The PDK used here is IHP SG13G2 with a modified .lib file: the timing, capacitance and power values were changed, while the .lef, .gds and wire RC files are unchanged. All results below are for the modified .lib, and differ from what the original PDK gives.

<file path="config.mk">
export PLATFORM = ihp-sg13g2
export DESIGN_NAME = multi_fifo_push_arb
export DESIGN_NICKNAME = d
export VERILOG_FILES = /design/src/rtl/multi_fifo_arb_pkg.sv /design/src/rtl/rr_lane_packer.sv /design/src/rtl/multi_fifo_push_arb.sv
export SDC_FILE = /design/constraint.sdc
export NUM_CORES = 1
export LEC_CHECK = 0
export BUFFER_PORTS_ARGS = -buffer_cell sg13g2_buf_2
export CORE_MARGIN = 22
export CORE_UTILIZATION = 29
export DETAILED_ROUTE_END_ITERATION = 8
export GPL_ROUTABILITY_DRIVEN = 1
export LIB_FILES = /design/modified/sg13g2_stdcell_typ_1p20V_25C.lib
export PLACE_DENSITY = 0.58
export RECOVER_POWER = 50
export SYNTH_ARGS = -nofsm -noshare
export SYNTH_HDL_FRONTEND = slang
export SYNTH_SLANG_ARGS = --single-unit
</file>
<file path="constraint.sdc">
create_clock -name clk -period 6.9 [get_ports clk]
set_clock_uncertainty 0.15 [all_clocks]
set_input_delay 1.38 -clock clk [delete_from_list [all_inputs] [get_ports clk]]
set_output_delay 1.38 -clock clk [all_outputs]
set_load 0.05 [all_outputs]
</file>
<file path="src/rtl/multi_fifo_arb_pkg.sv">
// Shared types and constants for the multi-push FIFO arbiter.
package multi_fifo_arb_pkg;

  typedef enum logic [1:0] {
    StIdle  = 2'd0,
    StDrain = 2'd1,
    StClr   = 2'd2
  } flush_state_e;

  localparam int unsigned PerfCntW = 32;

endpackage

</file>
<file path="src/rtl/rr_lane_packer.sv">
// Combinational round-robin scan: grants up to `limit` valid requesters starting at rr_ptr
// and packs them onto consecutive lanes from lane 0.
module rr_lane_packer #(
  parameter int unsigned R  = 4,
  parameter int unsigned M  = 4,
  parameter int unsigned RW = 2,
  parameter int unsigned LW = 3
) (
  input  logic [R-1:0]         valid,
  input  logic [RW-1:0]        rr_ptr,
  input  logic [LW-1:0]        limit,
  output logic [R-1:0]         grant,
  output logic [M-1:0][RW-1:0] lane_src,
  output logic [M-1:0]         lane_vld,
  output logic [RW-1:0]        last
);

  always_comb begin
    int dist_r;
    int rank;
    int last_d;
    grant    = '0;
    lane_src = '0;
    lane_vld = '0;
    last     = '0;
    last_d   = 0;
    for (int r = 0; r < int'(R); r++) begin
      dist_r = (r + int'(R) - int'(rr_ptr)) % int'(R);
      // Rank = number of valid requesters ahead of r in cyclic order.
      rank = 0;
      for (int q = 0; q < int'(R); q++) begin
        if (valid[q] && (((q + int'(R) - int'(rr_ptr)) % int'(R)) < dist_r)) rank++;
      end
      if (valid[r] && (rank < int'(limit))) begin
        grant[r] = 1'b1;
        for (int l = 0; l < int'(M); l++) begin
          if (rank == l) begin
            lane_src[l] = RW'(r);
            lane_vld[l] = 1'b1;
          end
        end
        if (dist_r >= last_d) begin
          last_d = dist_r;
          last   = RW'(r);
        end
      end
    end
  end

endmodule

</file>
<file path="src/rtl/multi_fifo_push_arb.sv">
// Round-robin arbiter sharing the M push lanes of a multi-push FIFO among R requesters,
// with a flush FSM driving the FIFO clear. Optional counters under MULTI_FIFO_PUSH_ARB_PERF_EN.
module multi_fifo_push_arb
  import multi_fifo_arb_pkg::*;
#(
  parameter type         T  = logic [7:0],
  parameter int unsigned R  = 4,
  parameter int unsigned M  = 4,
  parameter int unsigned RW = (R > 1) ? $clog2(R) : 1
) (
  input  logic                clk,
  input  logic                rst_n,
  input  logic [R-1:0]        req_valid,
  input  T                    req_data [R],
  output logic [R-1:0]        req_ready,
  output logic [M-1:0]        fifo_push,
  output T                    fifo_datain [M],
  input  logic                fifo_full,
  input  logic [M-1:1]        fifo_almost_full,
  input  logic                fifo_empty,
  output logic                fifo_clear,
  input  logic                flush_req,
  output logic                flush_busy,
`ifdef MULTI_FIFO_PUSH_ARB_PERF_EN
  output logic [PerfCntW-1:0] grant_cnt [R],
  output logic [PerfCntW-1:0] stall_cnt,
`endif
  output logic                flush_done
);

  localparam int unsigned LW = $clog2(M + 1);

  flush_state_e        state_q;
  logic [RW-1:0]       rr_ptr_q;
  logic [LW-1:0]       free;
  logic [LW-1:0]       limit;
  logic [R-1:0]        grant;
  logic [M-1:0][RW-1:0] lane_src;
  logic [M-1:0]        lane_vld;
  logic [RW-1:0]       last;

  // Lowest almost_full threshold that is set bounds how many entries fit this cycle.
  always_comb begin
    free = LW'(M);
    for (int i = int'(M) - 1; i >= 1; i--) begin
      if (fifo_almost_full[i]) free = LW'(i);
    end
    if (fifo_full) free = '0;
    limit = (state_q == StIdle) ? free : '0;
  end

  rr_lane_packer #(
    .R  (R),
    .M  (M),
    .RW (RW),
    .LW (LW)
  ) u_packer (
    .valid    (req_valid),
    .rr_ptr   (rr_ptr_q),
    .limit    (limit),
    .grant    (grant),
    .lane_src (lane_src),
    .lane_vld (lane_vld),
    .last     (last)
  );

  assign req_ready = grant;
  assign fifo_push = lane_vld;

  always_comb begin
    for (int l = 0; l < int'(M); l++) begin
      fifo_datain[l] = lane_vld[l] ? req_data[lane_src[l]] : '0;
    end
  end

  always_ff @(posedge clk or negedge rst_n) begin
    if (!rst_n) begin
      rr_ptr_q <= '0;
    end else if (state_q == StClr) begin
      rr_ptr_q <= '0;
    end else if (|grant) begin
      rr_ptr_q <= RW'((int'(last) + 1) % int'(R));
    end
  end

  always_ff @(posedge clk or negedge rst_n) begin
    if (!rst_n) begin
      state_q    <= StIdle;
      flush_busy <= 1'b0;
      fifo_clear <= 1'b0;
      flush_done <= 1'b0;
    end else begin
      unique case (state_q)
        StIdle: begin
          if (flush_req) begin
            state_q    <= StDrain;
            flush_busy <= 1'b1;
          end
        end
        StDrain: begin
          if (fifo_empty) begin
            state_q    <= StClr;
            fifo_clear <= 1'b1;
            flush_done <= 1'b1;
          end
        end
        StClr: begin
          state_q    <= StIdle;
          flush_busy <= 1'b0;
          fifo_clear <= 1'b0;
          flush_done <= 1'b0;
        end
        default: begin
          state_q    <= StIdle;
          flush_busy <= 1'b0;
          fifo_clear <= 1'b0;
          flush_done <= 1'b0;
        end
      endcase
    end
  end

`ifdef MULTI_FIFO_PUSH_ARB_PERF_EN
  always_ff @(posedge clk or negedge rst_n) begin
    if (!rst_n) begin
      for (int r = 0; r < int'(R); r++) grant_cnt[r] <= '0;
      stall_cnt <= '0;
    end else if (state_q == StClr) begin
      for (int r = 0; r < int'(R); r++) grant_cnt[r] <= '0;
      stall_cnt <= '0;
    end else begin
      for (int r = 0; r < int'(R); r++) begin
        if (grant[r] && (grant_cnt[r] != '1)) grant_cnt[r] <= grant_cnt[r] + 1'b1;
      end
      if ((|(req_valid & ~grant)) && (stall_cnt != '1)) stall_cnt <= stall_cnt + 1'b1;
    end
  end
`endif

endmodule

</file>
<file path="ihp-sg13g2_excerpts/config.mk">
# Excerpt of ihp-sg13g2/config.mk
# The design's config.mk overrides what is set with ?=.
export DONT_USE_CELLS += \
sg13g2_lgcp_1 \
sg13g2_sighold \
sg13g2_slgcp_1 \
sg13g2_dfrbp_2
export MIN_ROUTING_LAYER    ?= Metal2
export MAX_ROUTING_LAYER    ?= Metal5
</file>
<file path="ihp-sg13g2_excerpts/tech.lef">
# Excerpt of ihp-sg13g2/lef/sg13g2_tech.lef
LAYER Metal2
  TYPE ROUTING ;
  DIRECTION VERTICAL ;
  PITCH 0.48 ;
  WIDTH 0.20 ;
END Metal2
LAYER Metal3
  TYPE ROUTING ;
  DIRECTION HORIZONTAL ;
  PITCH 0.42 ;
  WIDTH 0.20 ;
END Metal3
LAYER Metal4
  TYPE ROUTING ;
  DIRECTION VERTICAL ;
  PITCH 0.48 ;
  WIDTH 0.20 ;
END Metal4
LAYER Metal5
  TYPE ROUTING ;
  DIRECTION HORIZONTAL ;
  PITCH 0.42 ;
  WIDTH 0.20 ;
END Metal5
# Excerpt of ihp-sg13g2/lef/sg13g2_stdcell.lef
SITE CoreSite
  CLASS CORE ;
  SIZE 0.48 BY 3.78 ;
END CoreSite
</file>
<file path="ihp-sg13g2_excerpts/setRC.tcl">
# Excerpt of ihp-sg13g2/setRC.tcl
# kohm/um and pF/um, for estimates until the routed wires are extracted.
set_layer_rc -layer Metal2 -resistance 2.53519E-03 -capacitance 1.69121E-04
set_layer_rc -layer Metal3 -resistance 1.54329E-03 -capacitance 1.82832E-04
set_layer_rc -layer Metal4 -resistance 6.31424E-04 -capacitance 1.66454E-04
set_layer_rc -layer Metal5 -resistance 6.84051E-04 -capacitance 8.57431E-05
set_wire_rc -signal -resistance 2.07259E-03 -capacitance 1.73072E-04
set_wire_rc -clock -resistance 2.48603E-03 -capacitance 1.44812E-04
</file>
<file path="ihp-sg13g2_excerpts/modified/cells.lib">
/* Modified .lib (not the original IHP SG13G2 values) */
/* An excerpt, not the whole library; the values are the modified ones that the flow read. Cells:
   for some kinds of gate, the type with the most instances after synthesis (run 1). Some cells of
   the worst setup path after synthesis (run 1) are included. Delay tables are given for some arcs
   of that path, cut to the rows and columns near its slews and loads. Of an arc's conditions, only
   those that set its delay on the path are kept. The other tables are samples, cut to their first
   index points. Everything else is left out. */
/* /design/modified/sg13g2_stdcell_typ_1p20V_25C.lib (modified) */
library (sg13g2_stdcell_typ_1p20V_25C) {
  delay_model : table_lookup;
  capacitive_load_unit (1,pf);
  leakage_power_unit : "1pW";
  time_unit : "1ns";
  voltage_unit : "1V";
  nom_voltage : 1.2;
  power_lut_template (POWER_7x7ds1) {
    variable_1 : input_transition_time;
    variable_2 : total_output_net_capacitance;
  }
  lu_table_template (TIMING_DELAY_7x7ds1) {
    variable_1 : input_net_transition;
    variable_2 : total_output_net_capacitance;
  }
  power_lut_template (passive_POWER_7x1ds1) {
    variable_1 : input_transition_time;
  }
  cell (sg13g2_a21o_1) {
    area : 12.7008;
    pin (X) {
      direction : "output";
      function : "((A1*A2)+B1)";
      timing () {
        related_pin : "B1";
        timing_sense : positive_unate;
        timing_type : combinational;
        when : "(A1 * !A2)";
        cell_fall (TIMING_DELAY_7x7ds1) {
          index_1 ("0.0186, 0.0966");
          index_2 ("0.001, 0.0234");
          values ( \
            "0.116281, 0.199631", \
            "0.15809, 0.24192" \
          );
        }
      }
    }
    pin (A1) {
      direction : "input";
      capacitance : 0.00233712;
    }
    pin (A2) {
      direction : "input";
      capacitance : 0.00241431;
    }
    pin (B1) {
      direction : "input";
      capacitance : 0.0022632;
    }
  }
  cell (sg13g2_a21oi_1) {
    area : 9.072;
    cell_leakage_power : 139.662;
    pin (Y) {
      direction : "output";
      function : "!((A1*A2)+B1)";
    }
    pin (A1) {
      direction : "input";
      capacitance : 0.00259197;
    }
    pin (A2) {
      direction : "input";
      capacitance : 0.00262256;
    }
    pin (B1) {
      direction : "input";
      capacitance : 0.00247533;
    }
  }
  cell (sg13g2_a221oi_1) {
    area : 14.5152;
    pin (Y) {
      direction : "output";
      function : "!((A1*A2)+(B1*B2)+C1)";
      timing () {
        related_pin : "C1";
        timing_sense : negative_unate;
        timing_type : combinational;
        when : "(!A1 * !A2 * B1 * !B2)";
        cell_rise (TIMING_DELAY_7x7ds1) {
          index_1 ("0.0186, 0.0966, 0.174");
          index_2 ("0.0234, 0.039, 0.0648");
          values ( \
            "0.293972, 0.440789, 0.68282", \
            "0.335632, 0.483092, 0.726427", \
            "0.376999, 0.524309, 0.766883" \
          );
        }
      }
    }
    pin (A1) {
      direction : "input";
      capacitance : 0.00255123;
    }
    pin (A2) {
      direction : "input";
      capacitance : 0.00258212;
    }
    pin (B1) {
      direction : "input";
      capacitance : 0.0025151;
    }
    pin (B2) {
      direction : "input";
      capacitance : 0.00259771;
    }
    pin (C1) {
      direction : "input";
      capacitance : 0.00245607;
    }
  }
  cell (sg13g2_and4_1) {
    area : 14.5152;
    cell_leakage_power : 170.138;
    pin (X) {
      direction : "output";
      function : "(A*B*C*D)";
      timing () {
        related_pin : "A";
        timing_sense : positive_unate;
        timing_type : combinational;
        cell_rise (TIMING_DELAY_7x7ds1) {
          index_1 ("0.0186, 0.0966");
          index_2 ("0.001, 0.0234");
          values ( \
            "0.12061, 0.208449", \
            "0.152492, 0.241058" \
          );
        }
      }
    }
    pin (A) {
      direction : "input";
      capacitance : 0.00258305;
    }
    pin (B) {
      direction : "input";
      capacitance : 0.00272041;
    }
    pin (C) {
      direction : "input";
      capacitance : 0.0027154;
    }
    pin (D) {
      direction : "input";
      capacitance : 0.00272407;
    }
  }
  cell (sg13g2_buf_1) {
    area : 7.2576;
    cell_leakage_power : 132.38;
    pin (X) {
      direction : "output";
      function : "A";
      timing () {
        related_pin : "A";
        timing_sense : positive_unate;
        timing_type : combinational;
        cell_rise (TIMING_DELAY_7x7ds1) {
          index_1 ("0.0186, 0.0966");
          index_2 ("0.039, 0.0648, 0.108, 0.18");
          values ( \
            "0.182725, 0.265442, 0.403614, 0.633901", \
            "0.221806, 0.304393, 0.442778, 0.672952" \
          );
        }
      }
    }
    pin (A) {
      direction : "input";
      capacitance : 0.0026708;
    }
  }
  cell (sg13g2_buf_2) {
    area : 9.072;
    pin (X) {
      direction : "output";
      function : "A";
      timing () {
        related_pin : "A";
        timing_sense : positive_unate;
        timing_type : combinational;
        cell_fall (TIMING_DELAY_7x7ds1) {
          index_1 ("0.0966, 0.174, 0.3294");
          index_2 ("0.001, 0.0468, 0.078");
          values ( \
            "0.111928, 0.184171, 0.224678", \
            "0.139359, 0.213793, 0.254475", \
            "0.178059, 0.257965, 0.29858" \
          );
        }
      }
    }
    pin (A) {
      direction : "input";
      capacitance : 0.00309073;
    }
  }
  cell (sg13g2_dfrbpq_1) {
    area : 48.9888;
    cell_leakage_power : 633.04;
    pin (Q) {
      direction : "output";
      function : "IQ";
      timing () {
        related_pin : "CLK";
        timing_sense : non_unate;
        timing_type : rising_edge;
        cell_rise (TIMING_DELAY_7x7ds1) {
          index_1 ("0.0186, 0.0966, 0.174");
          index_2 ("0.001, 0.0234, 0.039");
          values ( \
            "0.146933, 0.208263, 0.24898", \
            "0.18225, 0.24412, 0.284946", \
            "0.206379, 0.268135, 0.308951" \
          );
        }
      }
    }
    pin (CLK) {
      direction : "input";
      capacitance : 0.00315744;
      internal_power () {
        rise_power (passive_POWER_7x1ds1) {
          index_1 ("0.0186, 0.0966, 0.174");
          values ( \
            "0.0123724, 0.0119398, 0.0119693" \
          );
        }
      }
    }
    pin (D) {
      direction : "input";
      capacitance : 0.00161837;
    }
    pin (RESET_B) {
      direction : "input";
      capacitance : 0.00579879;
    }
    ff (IQ,IQN) {
      clear : "RESET_B'";
      clocked_on : "CLK";
      next_state : "D";
    }
  }
  cell (sg13g2_inv_1) {
    area : 5.4432;
    cell_leakage_power : 56.0728;
    pin (Y) {
      direction : "output";
      function : "!(A)";
      timing () {
        related_pin : "A";
        timing_sense : negative_unate;
        timing_type : combinational;
        cell_rise (TIMING_DELAY_7x7ds1) {
          index_1 ("0.0186, 0.0966");
          index_2 ("0.001, 0.0234, 0.039");
          values ( \
            "0.0162461, 0.0670686, 0.101228", \
            "0.0314684, 0.100629, 0.13615" \
          );
        }
      }
    }
    pin (A) {
      direction : "input";
      capacitance : 0.00309685;
    }
  }
  cell (sg13g2_mux2_1) {
    area : 18.144;
    cell_leakage_power : 199.535;
    pin (X) {
      direction : "output";
      function : "(!S*A0)+(S*A1)";
      timing () {
        related_pin : "A0";
        timing_sense : positive_unate;
        timing_type : combinational;
        cell_rise (TIMING_DELAY_7x7ds1) {
          index_1 ("0.0186, 0.0966");
          index_2 ("0.001, 0.0234");
          values ( \
            "0.0567666, 0.107509", \
            "0.0822841, 0.133266" \
          );
        }
      }
      internal_power () {
        related_pin : "S";
        rise_power (POWER_7x7ds1) {
          index_1 ("0.0186, 0.0966, 0.174");
          index_2 ("0.001, 0.0234, 0.039");
          values ( \
            "0.00916754, 0.00955194, 0.00957972", \
            "0.00907528, 0.0094402, 0.00949918", \
            "0.00904377, 0.00933718, 0.00939939" \
          );
        }
      }
    }
    pin (A0) {
      direction : "input";
      capacitance : 0.0035313;
    }
    pin (A1) {
      direction : "input";
      capacitance : 0.00366345;
    }
    pin (S) {
      direction : "input";
      capacitance : 0.00641389;
    }
  }
  cell (sg13g2_nand2_1) {
    area : 7.2576;
    cell_leakage_power : 56.0595;
    pin (Y) {
      direction : "output";
      function : "!(A*B)";
    }
    pin (A) {
      direction : "input";
      capacitance : 0.0034054;
    }
    pin (B) {
      direction : "input";
      capacitance : 0.00351418;
    }
  }
  cell (sg13g2_nand4_1) {
    area : 10.8864;
    pin (Y) {
      direction : "output";
      function : "!(A*B*C*D)";
      timing () {
        related_pin : "B";
        timing_sense : negative_unate;
        timing_type : combinational;
        cell_rise (TIMING_DELAY_7x7ds1) {
          index_1 ("0.0186, 0.0966, 0.174");
          index_2 ("0.001, 0.0234, 0.039");
          values ( \
            "0.035305, 0.106962, 0.155912", \
            "0.0676723, 0.156134, 0.2063", \
            "0.0856801, 0.196028, 0.251336" \
          );
        }
      }
      timing () {
        related_pin : "D";
        timing_sense : negative_unate;
        timing_type : combinational;
        cell_fall (TIMING_DELAY_7x7ds1) {
          index_1 ("0.0966, 0.174, 0.3294, 0.6408");
          index_2 ("0.001, 0.0234");
          values ( \
            "0.122937, 0.327683", \
            "0.142945, 0.354183", \
            "0.172314, 0.400037", \
            "0.212026, 0.477286" \
          );
        }
      }
    }
    pin (A) {
      direction : "input";
      capacitance : 0.00338782;
    }
    pin (B) {
      direction : "input";
      capacitance : 0.0035522;
    }
    pin (C) {
      direction : "input";
      capacitance : 0.0035743;
    }
    pin (D) {
      direction : "input";
      capacitance : 0.00353922;
    }
  }
  cell (sg13g2_nor2_1) {
    area : 7.2576;
    cell_leakage_power : 56.388;
    pin (Y) {
      direction : "output";
      function : "!(A+B)";
      timing () {
        related_pin : "A";
        timing_sense : negative_unate;
        timing_type : combinational;
        cell_rise (TIMING_DELAY_7x7ds1) {
          index_1 ("0.0186, 0.0966");
          index_2 ("0.001, 0.0234");
          values ( \
            "0.0511764, 0.210959", \
            "0.0800449, 0.248929" \
          );
        }
      }
    }
    pin (A) {
      direction : "input";
      capacitance : 0.00307109;
    }
    pin (B) {
      direction : "input";
      capacitance : 0.00294825;
    }
  }
  cell (sg13g2_o21ai_1) {
    area : 9.072;
    cell_leakage_power : 130.439;
    pin (Y) {
      direction : "output";
      function : "!((A1+A2)*B1)";
      timing () {
        related_pin : "A1";
        timing_sense : negative_unate;
        timing_type : combinational;
        cell_fall (TIMING_DELAY_7x7ds1) {
          index_1 ("0.0186, 0.0966");
          index_2 ("0.001, 0.0234");
          values ( \
            "0.0468061, 0.142798", \
            "0.0739443, 0.178321" \
          );
        }
      }
      internal_power () {
        related_pin : "B1";
        rise_power (POWER_7x7ds1) {
          index_1 ("0.0186, 0.0966, 0.174");
          index_2 ("0.001, 0.0234, 0.039");
          values ( \
            "0.00274456, 0.00357685, 0.00356449", \
            "0.00249601, 0.00319434, 0.0032575", \
            "0.00273631, 0.00295991, 0.00318089" \
          );
        }
      }
    }
    pin (A1) {
      direction : "input";
      capacitance : 0.00300068;
    }
    pin (A2) {
      direction : "input";
      capacitance : 0.00297313;
    }
    pin (B1) {
      direction : "input";
      capacitance : 0.00285657;
    }
  }
  cell (sg13g2_or2_1) {
    area : 9.072;
    cell_leakage_power : 129.831;
    pin (X) {
      direction : "output";
      function : "(A+B)";
      timing () {
        related_pin : "A";
        timing_sense : positive_unate;
        timing_type : combinational;
        cell_rise (TIMING_DELAY_7x7ds1) {
          index_1 ("0.0186, 0.0966, 0.174");
          index_2 ("0.001, 0.0234");
          values ( \
            "0.0479117, 0.10399", \
            "0.0795008, 0.136024", \
            "0.0998725, 0.157134" \
          );
        }
      }
    }
    pin (A) {
      direction : "input";
      capacitance : 0.00249344;
    }
    pin (B) {
      direction : "input";
      capacitance : 0.00232009;
    }
  }
  cell (sg13g2_xor2_1) {
    area : 14.5152;
    cell_leakage_power : 162.639;
    pin (X) {
      direction : "output";
      function : "(A^B)";
      timing () {
        related_pin : "A";
        timing_sense : non_unate;
        timing_type : combinational;
        cell_rise (TIMING_DELAY_7x7ds1) {
          index_1 ("0.0186, 0.0966");
          index_2 ("0.001, 0.0234");
          values ( \
            "0.0499173, 0.162067", \
            "0.0742387, 0.190202" \
          );
        }
      }
    }
    pin (A) {
      direction : "input";
      capacitance : 0.00654961;
    }
    pin (B) {
      direction : "input";
      capacitance : 0.0058546;
    }
  }
}
</file>
# results with the modified .lib
**The excerpt's cells in the synthesized netlist (run 1)**

Instances and area:

| library cell | number | area of all instances (um^2) |
|---|---|---|
| o21ai_1 | 37 | 335.7 |
| nand2_1 | 37 | 268.5 |
| a21oi_1 | 27 | 244.9 |
| mux2_1 | 25 | 453.6 |
| nor2_1 | 24 | 174.2 |
| inv_1 | 16 | 87.1 |
| a221oi_1 | 14 | 203.2 |
| or2_1 | 12 | 108.9 |
| buf_1 | 11 | 79.8 |
| buf_2 | 10 | 90.7 |
| and4_1 | 9 | 130.6 |
| nand4_1 | 7 | 76.2 |
| dfrbpq_1 | 6 | 293.9 |
| a21o_1 | 4 | 50.8 |
| xor2_1 | 3 | 43.5 |
| types not in the excerpt (18) | 119 | 1273.6 |
| total | 361 | 3915.3 |

**Slew, load and delay along the worst setup path after synthesis (run 1)**

Ideal clock, no wire load.

- Kind: input-to-output
- Input arrival: 1.3800 ns

Arcs:

| library cell | timing arc | edges | slew at the input (ns) | fanout | load capacitance (pF) | arc delay (ns) | output arrival (ns) |
|---|---|---|---|---|---|---|---|
| buf_8 | A -> X | rise -> rise | 0.0000 | 7 | 0.0250 | 0.0646 | 1.4446 |
| o21ai_1 | A1 -> Y | rise -> fall | 0.0289 | 2 | 0.0056 | 0.0702 | 1.5149 |
| a21o_1 | B1 -> X | fall -> fall | 0.0539 | 1 | 0.0025 | 0.1410 | 1.6559 |
| a221oi_1 | B2 -> Y | fall -> rise | 0.0344 | 3 | 0.0101 | 0.2510 | 1.9069 |
| nand4_1 | D -> Y | rise -> fall | 0.2508 | 1 | 0.0030 | 0.1774 | 2.0844 |
| buf_2 | A -> X | fall -> fall | 0.1245 | 10 | 0.0289 | 0.1664 | 2.2507 |
| nand4_1 | B -> Y | fall -> rise | 0.0673 | 2 | 0.0052 | 0.0711 | 2.3218 |
| buf_1 | A -> X | rise -> rise | 0.0709 | 10 | 0.0760 | 0.3273 | 2.6491 |
| o21ai_1 | B1 -> Y | rise -> fall | 0.3633 | 1 | 0.0024 | 0.0906 | 2.7396 |
| a221oi_1 | C1 -> Y | fall -> rise | 0.0779 | 1 | 0.0500 | 0.5766 | 3.3162 |

- Data arrival time: 3.3162 ns
- Data required time: 5.3700 ns
- Slack: 2.0538 ns

# results with the modified .lib
==> summary.json, run 1 <==
{
  "setup_path": {
    "critical-path-top-delay-family": "buffers and inverters",
    "crit_path_start_kind": "primary input",
    "r2r_start": "rr_ptr_q[1]",
    "rr_endpoint": "rr_ptr_q[0]",
    "path_cells": "buf_1 > buf_1 > buf_1 > nor2b_1 > mux2_1 > a221oi_1 > nand2_2 > nor4_1 > buf_1 > a21oi_1 > nand2_2 > buf_1 > and4_1 > buf_2",
    "worst-r2r-cell-count": 10,
    "cpPeakStageDelay_ps": 480,
    "type_of_element_capturing_the_critical_path": "output port",
    "crit_path_max_fanout": 8,
    "timing.setup.critical_path_class": "in -> out",
    "worst-endpoint-required_ps": 5370,
    "worst_ep_arrival_time_ps": 4230,
    "timing.reg2reg.setup_slack_ps": 4190,
    "slowest_stage": "a221oi_1",
    "worstPathBufferInverterCount": 6,
    "cpMostUsedCell": "buf_1"
  },
  "finish": {
    "final_cell_area_sq_um": 4540,
    "share_of_layout_cells_above_drive_strength_1": 0.192,
    "antennaDiodeCount": 0,
    "final.fill_count": 954,
    "commonest_cells_after_routing_fill_and_taps_aside": "70 x buf_2, 46 x buf_1, 37 x nand2_1, 37 x o21ai_1, 34 x nand2b_1",
    "area_growth_pct": 16.0,
    "leading_cell_type_in_the_layout_fill_and_taps_excluded": "buf_2",
    "num-nets-final": 495
  },
  "floorplan": {
    "placement_rows": 30,
    "die_area_sq_um": 25700,
    "die-width_um": 160,
    "ioPinCount": 87,
    "die_height_um": 160,
    "initial_core_util": 0.298,
    "tapcell.inserted": 0,
    "fp.coreArea_sq_um": 13100
  },
  "placement": {
    "placement.cell_area_sq_um": 4550,
    "place_congestion": 0.542,
    "dp.final_hpwl_mm": 10.8,
    "buffer_ports.inserted": 86,
    "pre_cts_ws_ps": 1320
  },
  "worst_hold_path": {
    "holdPathEnd": "flush_busy",
    "min_from": "flush_busy",
    "hold_removal_path_class": "reg -> reg",
    "worst_hold_path_cells": 2
  },
  "routing": {
    "drt_first_iter_violations": 227,
    "wl_metal4_um": 715,
    "detail_route.wirelength_mm": 13.0,
    "drt_first_pass_iters": 5,
    "vias_per_cell": 6.54,
    "metal3_length_mm": 5.42,
    "detail_route.wl_per_cell_um": 29.0,
    "metal2Wirelength_mm": 6.89,
    "drc": 0,
    "vias": 2938,
    "drt.antenna.violating_nets": 0
  },
  "synth": {
    "mappedNetlistNets": 405,
    "synth.yosys.warnings": 1,
    "number_of_distinct_library_cells_after_synthesis": 33,
    "synth_sequential_area_ratio": 0.0751,
    "post_syn_instances": 361,
    "average_cell_area_after_synthesis_sq_um": 10.8,
    "synth.top_cells.by_area": "mux2_1 12%, o21ai_1 8.6%, nand2b_1 7.9%, dfrbpq_1 7.5%, nand2_1 6.9%",
    "yosys.area.top_type": "mux2_1",
    "mappedNetlistArea_sq_um": 3920,
    "synth_top_cell_area_share": 0.116,
    "synth-seq-cells": 6
  },
  "clock_tree": {
    "post_cts.repair.setup_buffers": 0,
    "cts_buffers": 3,
    "cts_clk_pin_slew_worst_paths_ps": 40,
    "cts_repair_resize_count": 0,
    "post_cts_hold_buffer_count": 0,
    "clk_path_buf_depth": 2,
    "clkLatencyLatePin_ps": 190,
    "clock_sinks": 6,
    "tritoncts_clock_tree": "done",
    "clock_tree.root_cell": "buf_4",
    "htreeDepth": 1
  },
  "grt": {
    "grt_start_max_net_pins": 9,
    "grt_antenna_before_repair": 0,
    "vias_in_the_first_global_route": 2852,
    "grt_first_pass_wirelength_mm": 19.8,
    "globalRouteOverflowTotal": 0,
    "global_route.usage.total": 0.0666
  },
  "sta": {
    "timing.final.crit_share": 0.835,
    "slew-limit-headroom": 0.634,
    "worst_slew_pin_slew_ps": 919,
    "final-hold-violation-count": 0,
    "final.setup.tns_ps": 0,
    "timing.fmax_mhz": 174,
    "timing.final.ws_setup_ps": 1140,
    "pins_over_their_fanout_limit": 0,
    "setup_repair_after_global_routing_missed_its_margin": "no",
    "setup_viol": 0,
    "count_of_pins_over_their_slew_limit": 0,
    "post-route-min-period_ps": 5760
  },
  "power": {
    "pwr_density_cell_nw_per_um2": 103,
    "leakagePower_nw": 615,
    "ir_drop_mv": 1.60,
    "finalPower_mw": 0.469
  },
  "job": {
    "cap_viol_max_count": 0
  },
  "run_status": {
    "status": "completed"
  }
}
==> worst max path at each step <==
stage                       from         endpoint  slack, ps  cells past startpoint
global placement    req_valid[0]  fifo_datain[24]       1410                     13
detailed placement  req_valid[0]  fifo_datain[14]       1320                     14
finish              req_valid[0]  fifo_datain[14]       1140                     14
floorplan           req_valid[3]  fifo_datain[24]       2050                     10
CTS                 req_valid[0]  fifo_datain[14]       1310                     14
global route        req_valid[0]  fifo_datain[14]        890                     14
==> cell type report <==
class,count,area [sq um],share of cell area
clock buffers,3,43.5,0.00958
inverters,16,87.1,0.0192
multi-input cells,308,3150,0.693
flip-flops and latches,6,294,0.0647
repair buffers,116,969,0.213
==> cells by family (layout without fill, tap and decap cells) <==
| family | Yosys count | after routing | synth area share |
|---|---|---|---|
| xor+xnor | 3 | 3 | 0.0111 |
| simple gates | 192 | 192 | 0.450 |
| flops | 6 | 6 | 0.0751 |
| mux | 25 | 25 | 0.116 |
| buf+inv | 47 | 135 | 0.117 |
| compound gates | 88 | 88 | 0.232 |
==> routing by layer <==
layer   part of all wire  track usage
Metal2              0.53        0.180
Metal3              0.42       0.0968
Metal4             0.055            0
Metal5           0.00046            0
==> stage by stage <==
step / hold slack [ps] / cells / util
detailed placement: 139 / 446 / 0.346
global placement: 129 / 446 / 0.346
finish: 144 / 449 / 0.346
global route: 154 / 449 / 0.346
CTS: 144 / 449 / 0.350
floorplan: 124 / 361 / -
==> sequential cells by signal, indices dropped and copies added, names as in the netlist <==
| register | cells |
|---|---|
| flush_busy | 1 |
| flush_done | 1 |
| rr_ptr_q | 2 |
| state_q | 2 |
==> synth_stat cells, drive strengths merged <==
cell,count
dfrbpq,6
o21ai,37
and4,9
nand2b,34
a21o,4
nor4,1
a221oi,14
nand3,14
xor2,3
nor2,29
nor3,13
nand3b,2
nand4,7
a21oi,29
nand2,41
a22oi,4
and2,4
inv,16
or4,1
buf,31
or2,12
mux2,25
and3,2
nor2b,22
or3,1
==> worst min-delay path, cell delays in order (launching register included) <==
cell      delay [ps]
dfrbpq_1         170
inv_1             20
a21oi_1           60
==> power by group <==
part           switching, mW  internal (mW)
clock network        0.00946         0.0268
logic                  0.208          0.141
registers             0.0105         0.0730
total                  0.228          0.241
No activity file was read; power rests on OpenSTA's default activity.
==> run 2: changes to the inputs <==
clock period = 6.1 ns   (was 6.9 ns; I/O delays follow)
# results with the modified .lib
==> summary.json, run 2 (synthesis gave the netlist of run 1 again) <==
{
  "clock_tree": {
    "cts_repair_resize_count": {"value": 0, "change": "unchanged"},
    "htreeDepth": {"value": 1, "change": "unchanged"},
    "tritoncts_clock_tree": {"value": "done", "change": "unchanged"},
    "cts_buffers": {"value": 3, "change": "unchanged"},
    "clock_sinks": {"value": 6, "change": "unchanged"},
    "clk_path_buf_depth": {"value": 2, "change": "unchanged"},
    "post_cts_hold_buffer_count": {"value": 0, "change": "unchanged"},
    "clock_tree.root_cell": {"value": "buf_4", "change": "unchanged"},
    "post_cts.repair.setup_buffers": {"value": 0, "change": "unchanged"},
    "cts_clk_pin_slew_worst_paths": {"value": 40, "unit": "ps", "change": "about the same"},
    "clkLatencyLatePin": {"value": 190, "unit": "ps", "change": "about the same"}
  },
  "sta": {
    "setup_repair_after_global_routing_missed_its_margin": {"value": "no", "change": "unchanged"},
    "setup_viol": {"value": 0, "change": "unchanged"},
    "worst_slew_pin_slew": {"value": 586, "unit": "ps", "change": "was 919 ps"},
    "timing.final.ws_setup": {"value": 885, "unit": "ps", "change": "was 1140 ps"},
    "post-route-min-period_ps": 5220,
    "timing.fmax_mhz": 192,
    "pins_over_their_fanout_limit": {"value": 0, "change": "unchanged"},
    "count_of_pins_over_their_slew_limit": {"value": 0, "change": "unchanged"},
    "final.hold.worst_slack": {"value": 142, "unit": "ps", "change": "was 144 ps"},
    "final.setup.tns": {"value": 0, "unit": "ps", "change": "unchanged"},
    "timing.final.crit_share": 0.855,
    "slew-limit-headroom": {"value": 0.766, "change": "was 0.634"},
    "final-hold-violation-count": {"value": 0, "change": "unchanged"}
  },
  "floorplan": {
    "placement_rows": {"value": 30, "change": "unchanged"},
    "ioPinCount": {"value": 87, "change": "unchanged"},
    "die_height": {"value": 160, "unit": "um", "change": "unchanged"},
    "die_area": {"value": 25700, "unit": "sq um", "change": "unchanged"},
    "die-width": {"value": 160, "unit": "um", "change": "unchanged"},
    "fp.coreArea": {"value": 13100, "unit": "sq um", "change": "unchanged"},
    "initial_core_util": {"value": 0.298, "change": "unchanged"},
    "tapcell.inserted": {"value": 0, "change": "unchanged"}
  },
  "finish": {
    "leading_cell_type_in_the_layout_fill_and_taps_excluded": {"value": "buf_2", "change": "unchanged"},
    "antennaDiodeCount": {"value": 0, "change": "unchanged"},
    "commonest_cells_after_routing_fill_and_taps_aside": {"value": "70 x buf_2, 49 x buf_1, 37 x nand2_1, 37 x o21ai_1, 34 x nand2b_1", "change": "was 70 x buf_2, 46 x buf_1, 37 x nand2_1, 37 x o21ai_1, 34 x nand2b_1"},
    "area_growth": {"value": 16.5, "unit": "%", "change": "was 16.0%"},
    "post-route-util": {"value": 0.348, "change": "was 0.346"},
    "final_cell_area": {"value": 4560, "unit": "sq um", "change": "was 4540 sq um"},
    "share_of_layout_cells_above_drive_strength_1": {"value": 0.190, "change": "was 0.192"},
    "num-nets-final": {"value": 498, "change": "was 495"},
    "layout_top_registers": {"value": "rr_ptr_q x2, state_q x2", "change": "unchanged"}
  },
  "routing": {
    "drt_first_pass_iters": {"value": 4, "change": "was 5"},
    "detail_route.wirelength": {"value": 13.2, "unit": "mm", "change": "was 13.0 mm"},
    "vias_per_cell": {"value": 6.40, "change": "was 6.54"},
    "drc": {"value": 0, "change": "unchanged"},
    "vias": {"value": 2895, "change": "was 2,938"},
    "drt_first_iter_violations": {"value": 176, "change": "was 227"},
    "detail_route.wl_per_cell": {"value": 29.3, "unit": "um", "change": "was 29.0 um"},
    "drt.antenna.violating_nets": {"value": 0, "change": "unchanged"}
  },
  "grt": {
    "vias_in_the_first_global_route": {"value": 2867, "change": "was 2,852"},
    "grt_first_pass_wirelength": {"value": 19.9, "unit": "mm", "change": "was 19.8 mm"},
    "grt_antenna_before_repair": {"value": 0, "change": "unchanged"},
    "globalRouteOverflowTotal": {"value": 0, "change": "unchanged"},
    "grt_start_max_net_pins": {"value": 9, "change": "unchanged"},
    "global_route.usage.total": {"value": 0.0671, "change": "was 0.0666"}
  },
  "placement": {
    "buffer_ports.inserted": {"value": 86, "change": "unchanged"},
    "dp.final_hpwl": {"value": 10.9, "unit": "mm", "change": "was 10.8 mm"},
    "place_congestion": {"value": 0.542, "change": "about the same"},
    "placement.cell_area": {"value": 4570, "unit": "sq um", "change": "was 4550 sq um"},
    "pre_cts_ws": {"value": 1030, "unit": "ps", "change": "was 1320 ps"}
  },
  "setup_path": {
    "worst_ep_arrival_time": {"value": 3850, "unit": "ps", "change": "was 4230 ps"},
    "timing.setup.critical_path_class": {"value": "in -> out", "change": "unchanged"},
    "type_of_element_capturing_the_critical_path": {"value": "output port", "change": "unchanged"},
    "crit_path_max_fanout": {"value": 8, "change": "unchanged"},
    "worst-endpoint-required": {"value": 4730, "unit": "ps", "change": "was 5370 ps"},
    "timing.reg2reg.setup_slack": {"value": 3380, "unit": "ps", "change": "was 4190 ps"},
    "crit_path_start_kind": {"value": "primary input", "change": "unchanged"}
  },
  "power": {
    "pwr_density_cell": {"value": 117, "unit": "nW/um^2", "change": "was 103 nW/um^2"},
    "leakagePower": {"value": 613, "unit": "nW", "change": "was 615 nW"},
    "ir_drop": {"value": 1.37, "unit": "mV", "change": "was 1.60 mV"}
  },
  "job": {
    "cap_viol_max_count": {"value": 0, "change": "unchanged"}
  },
  "run_status": {
    "status": {"value": "completed", "change": "unchanged"}
  },
  "worst_hold_path": {
    "hold_removal_path_class": {"value": "reg -> reg", "change": "unchanged"}
  }
}
[run 2: cell count changes in the layout (fill, tap and decap cells not counted)]
| cell | previous run | this run |
|---|---|---|
| nor2b_1 | 21 | 20 |
| buf_1 | 46 | 49 |
| a21oi_1 | 27 | 28 |
| a21oi_2 | 2 | 1 |
| nor2b_2 | 1 | 2 |
[run 2: power by group]
group | switching [mW] | internal [mW] | total (mW)
Sequential | 0.0130 | 0.0825 | 0.0956
Clock | 0.0111 | 0.0303 | 0.0420
Combinational | 0.235 | 0.160 | 0.394
[run 2: area by class of cell]
type,instances,area [sq um]
Sequential cell,6,294
Multi-Input combinational cell,308,3150
Timing Repair Buffer,119,991
Clock buffer,3,43.5
Fill cell,949,8550
Inverter,16,87.1
[run 2: per-stage QoR]
step / total power, mW / cells
6_report: 0.532 / 452
5_1_grt: 0.564 / 452
4_1_cts: 0.539 / 452
3_5_place_dp: 0.497 / 449
3_3_place_gp: 0.496 / 449
2_1_floorplan: 0.400 / 361
[run 2: critical path, stage by stage]
cell,delay [ps]
buf_1,130
buf_1,210
buf_1,200
mux2_1,160
a221oi_1,470
nand2_2,130
nor4_1,270
buf_1,270
a21oi_1,110
nand2_2,80
buf_1,190
and4_1,210
buf_2,190
[run 2: worst paths after layout]
path                                    from  depth (start not counted)              end
worst max-delay path            req_valid[1]                         13  fifo_datain[11]
worst min-delay path              flush_busy                          2       flush_busy
worst max register to register   rr_ptr_q[1]                         10      rr_ptr_q[0]
worst min register to register    flush_busy                          2       flush_busy
max in group asynchronous              rst_n                          1       state_q[0]
min in group asynchronous              rst_n                          1       flush_busy
[run 2: metal layers]
metal   routed length [um]  global-route usage  part of all wire  vias up
Metal5                   0                   0                 0        -
Metal4                 767            0.000886             0.058        0
Metal3                5550               0.101              0.42      129
Metal2                6910               0.176              0.52     1323
Metal1                   -                   -                 -     1443
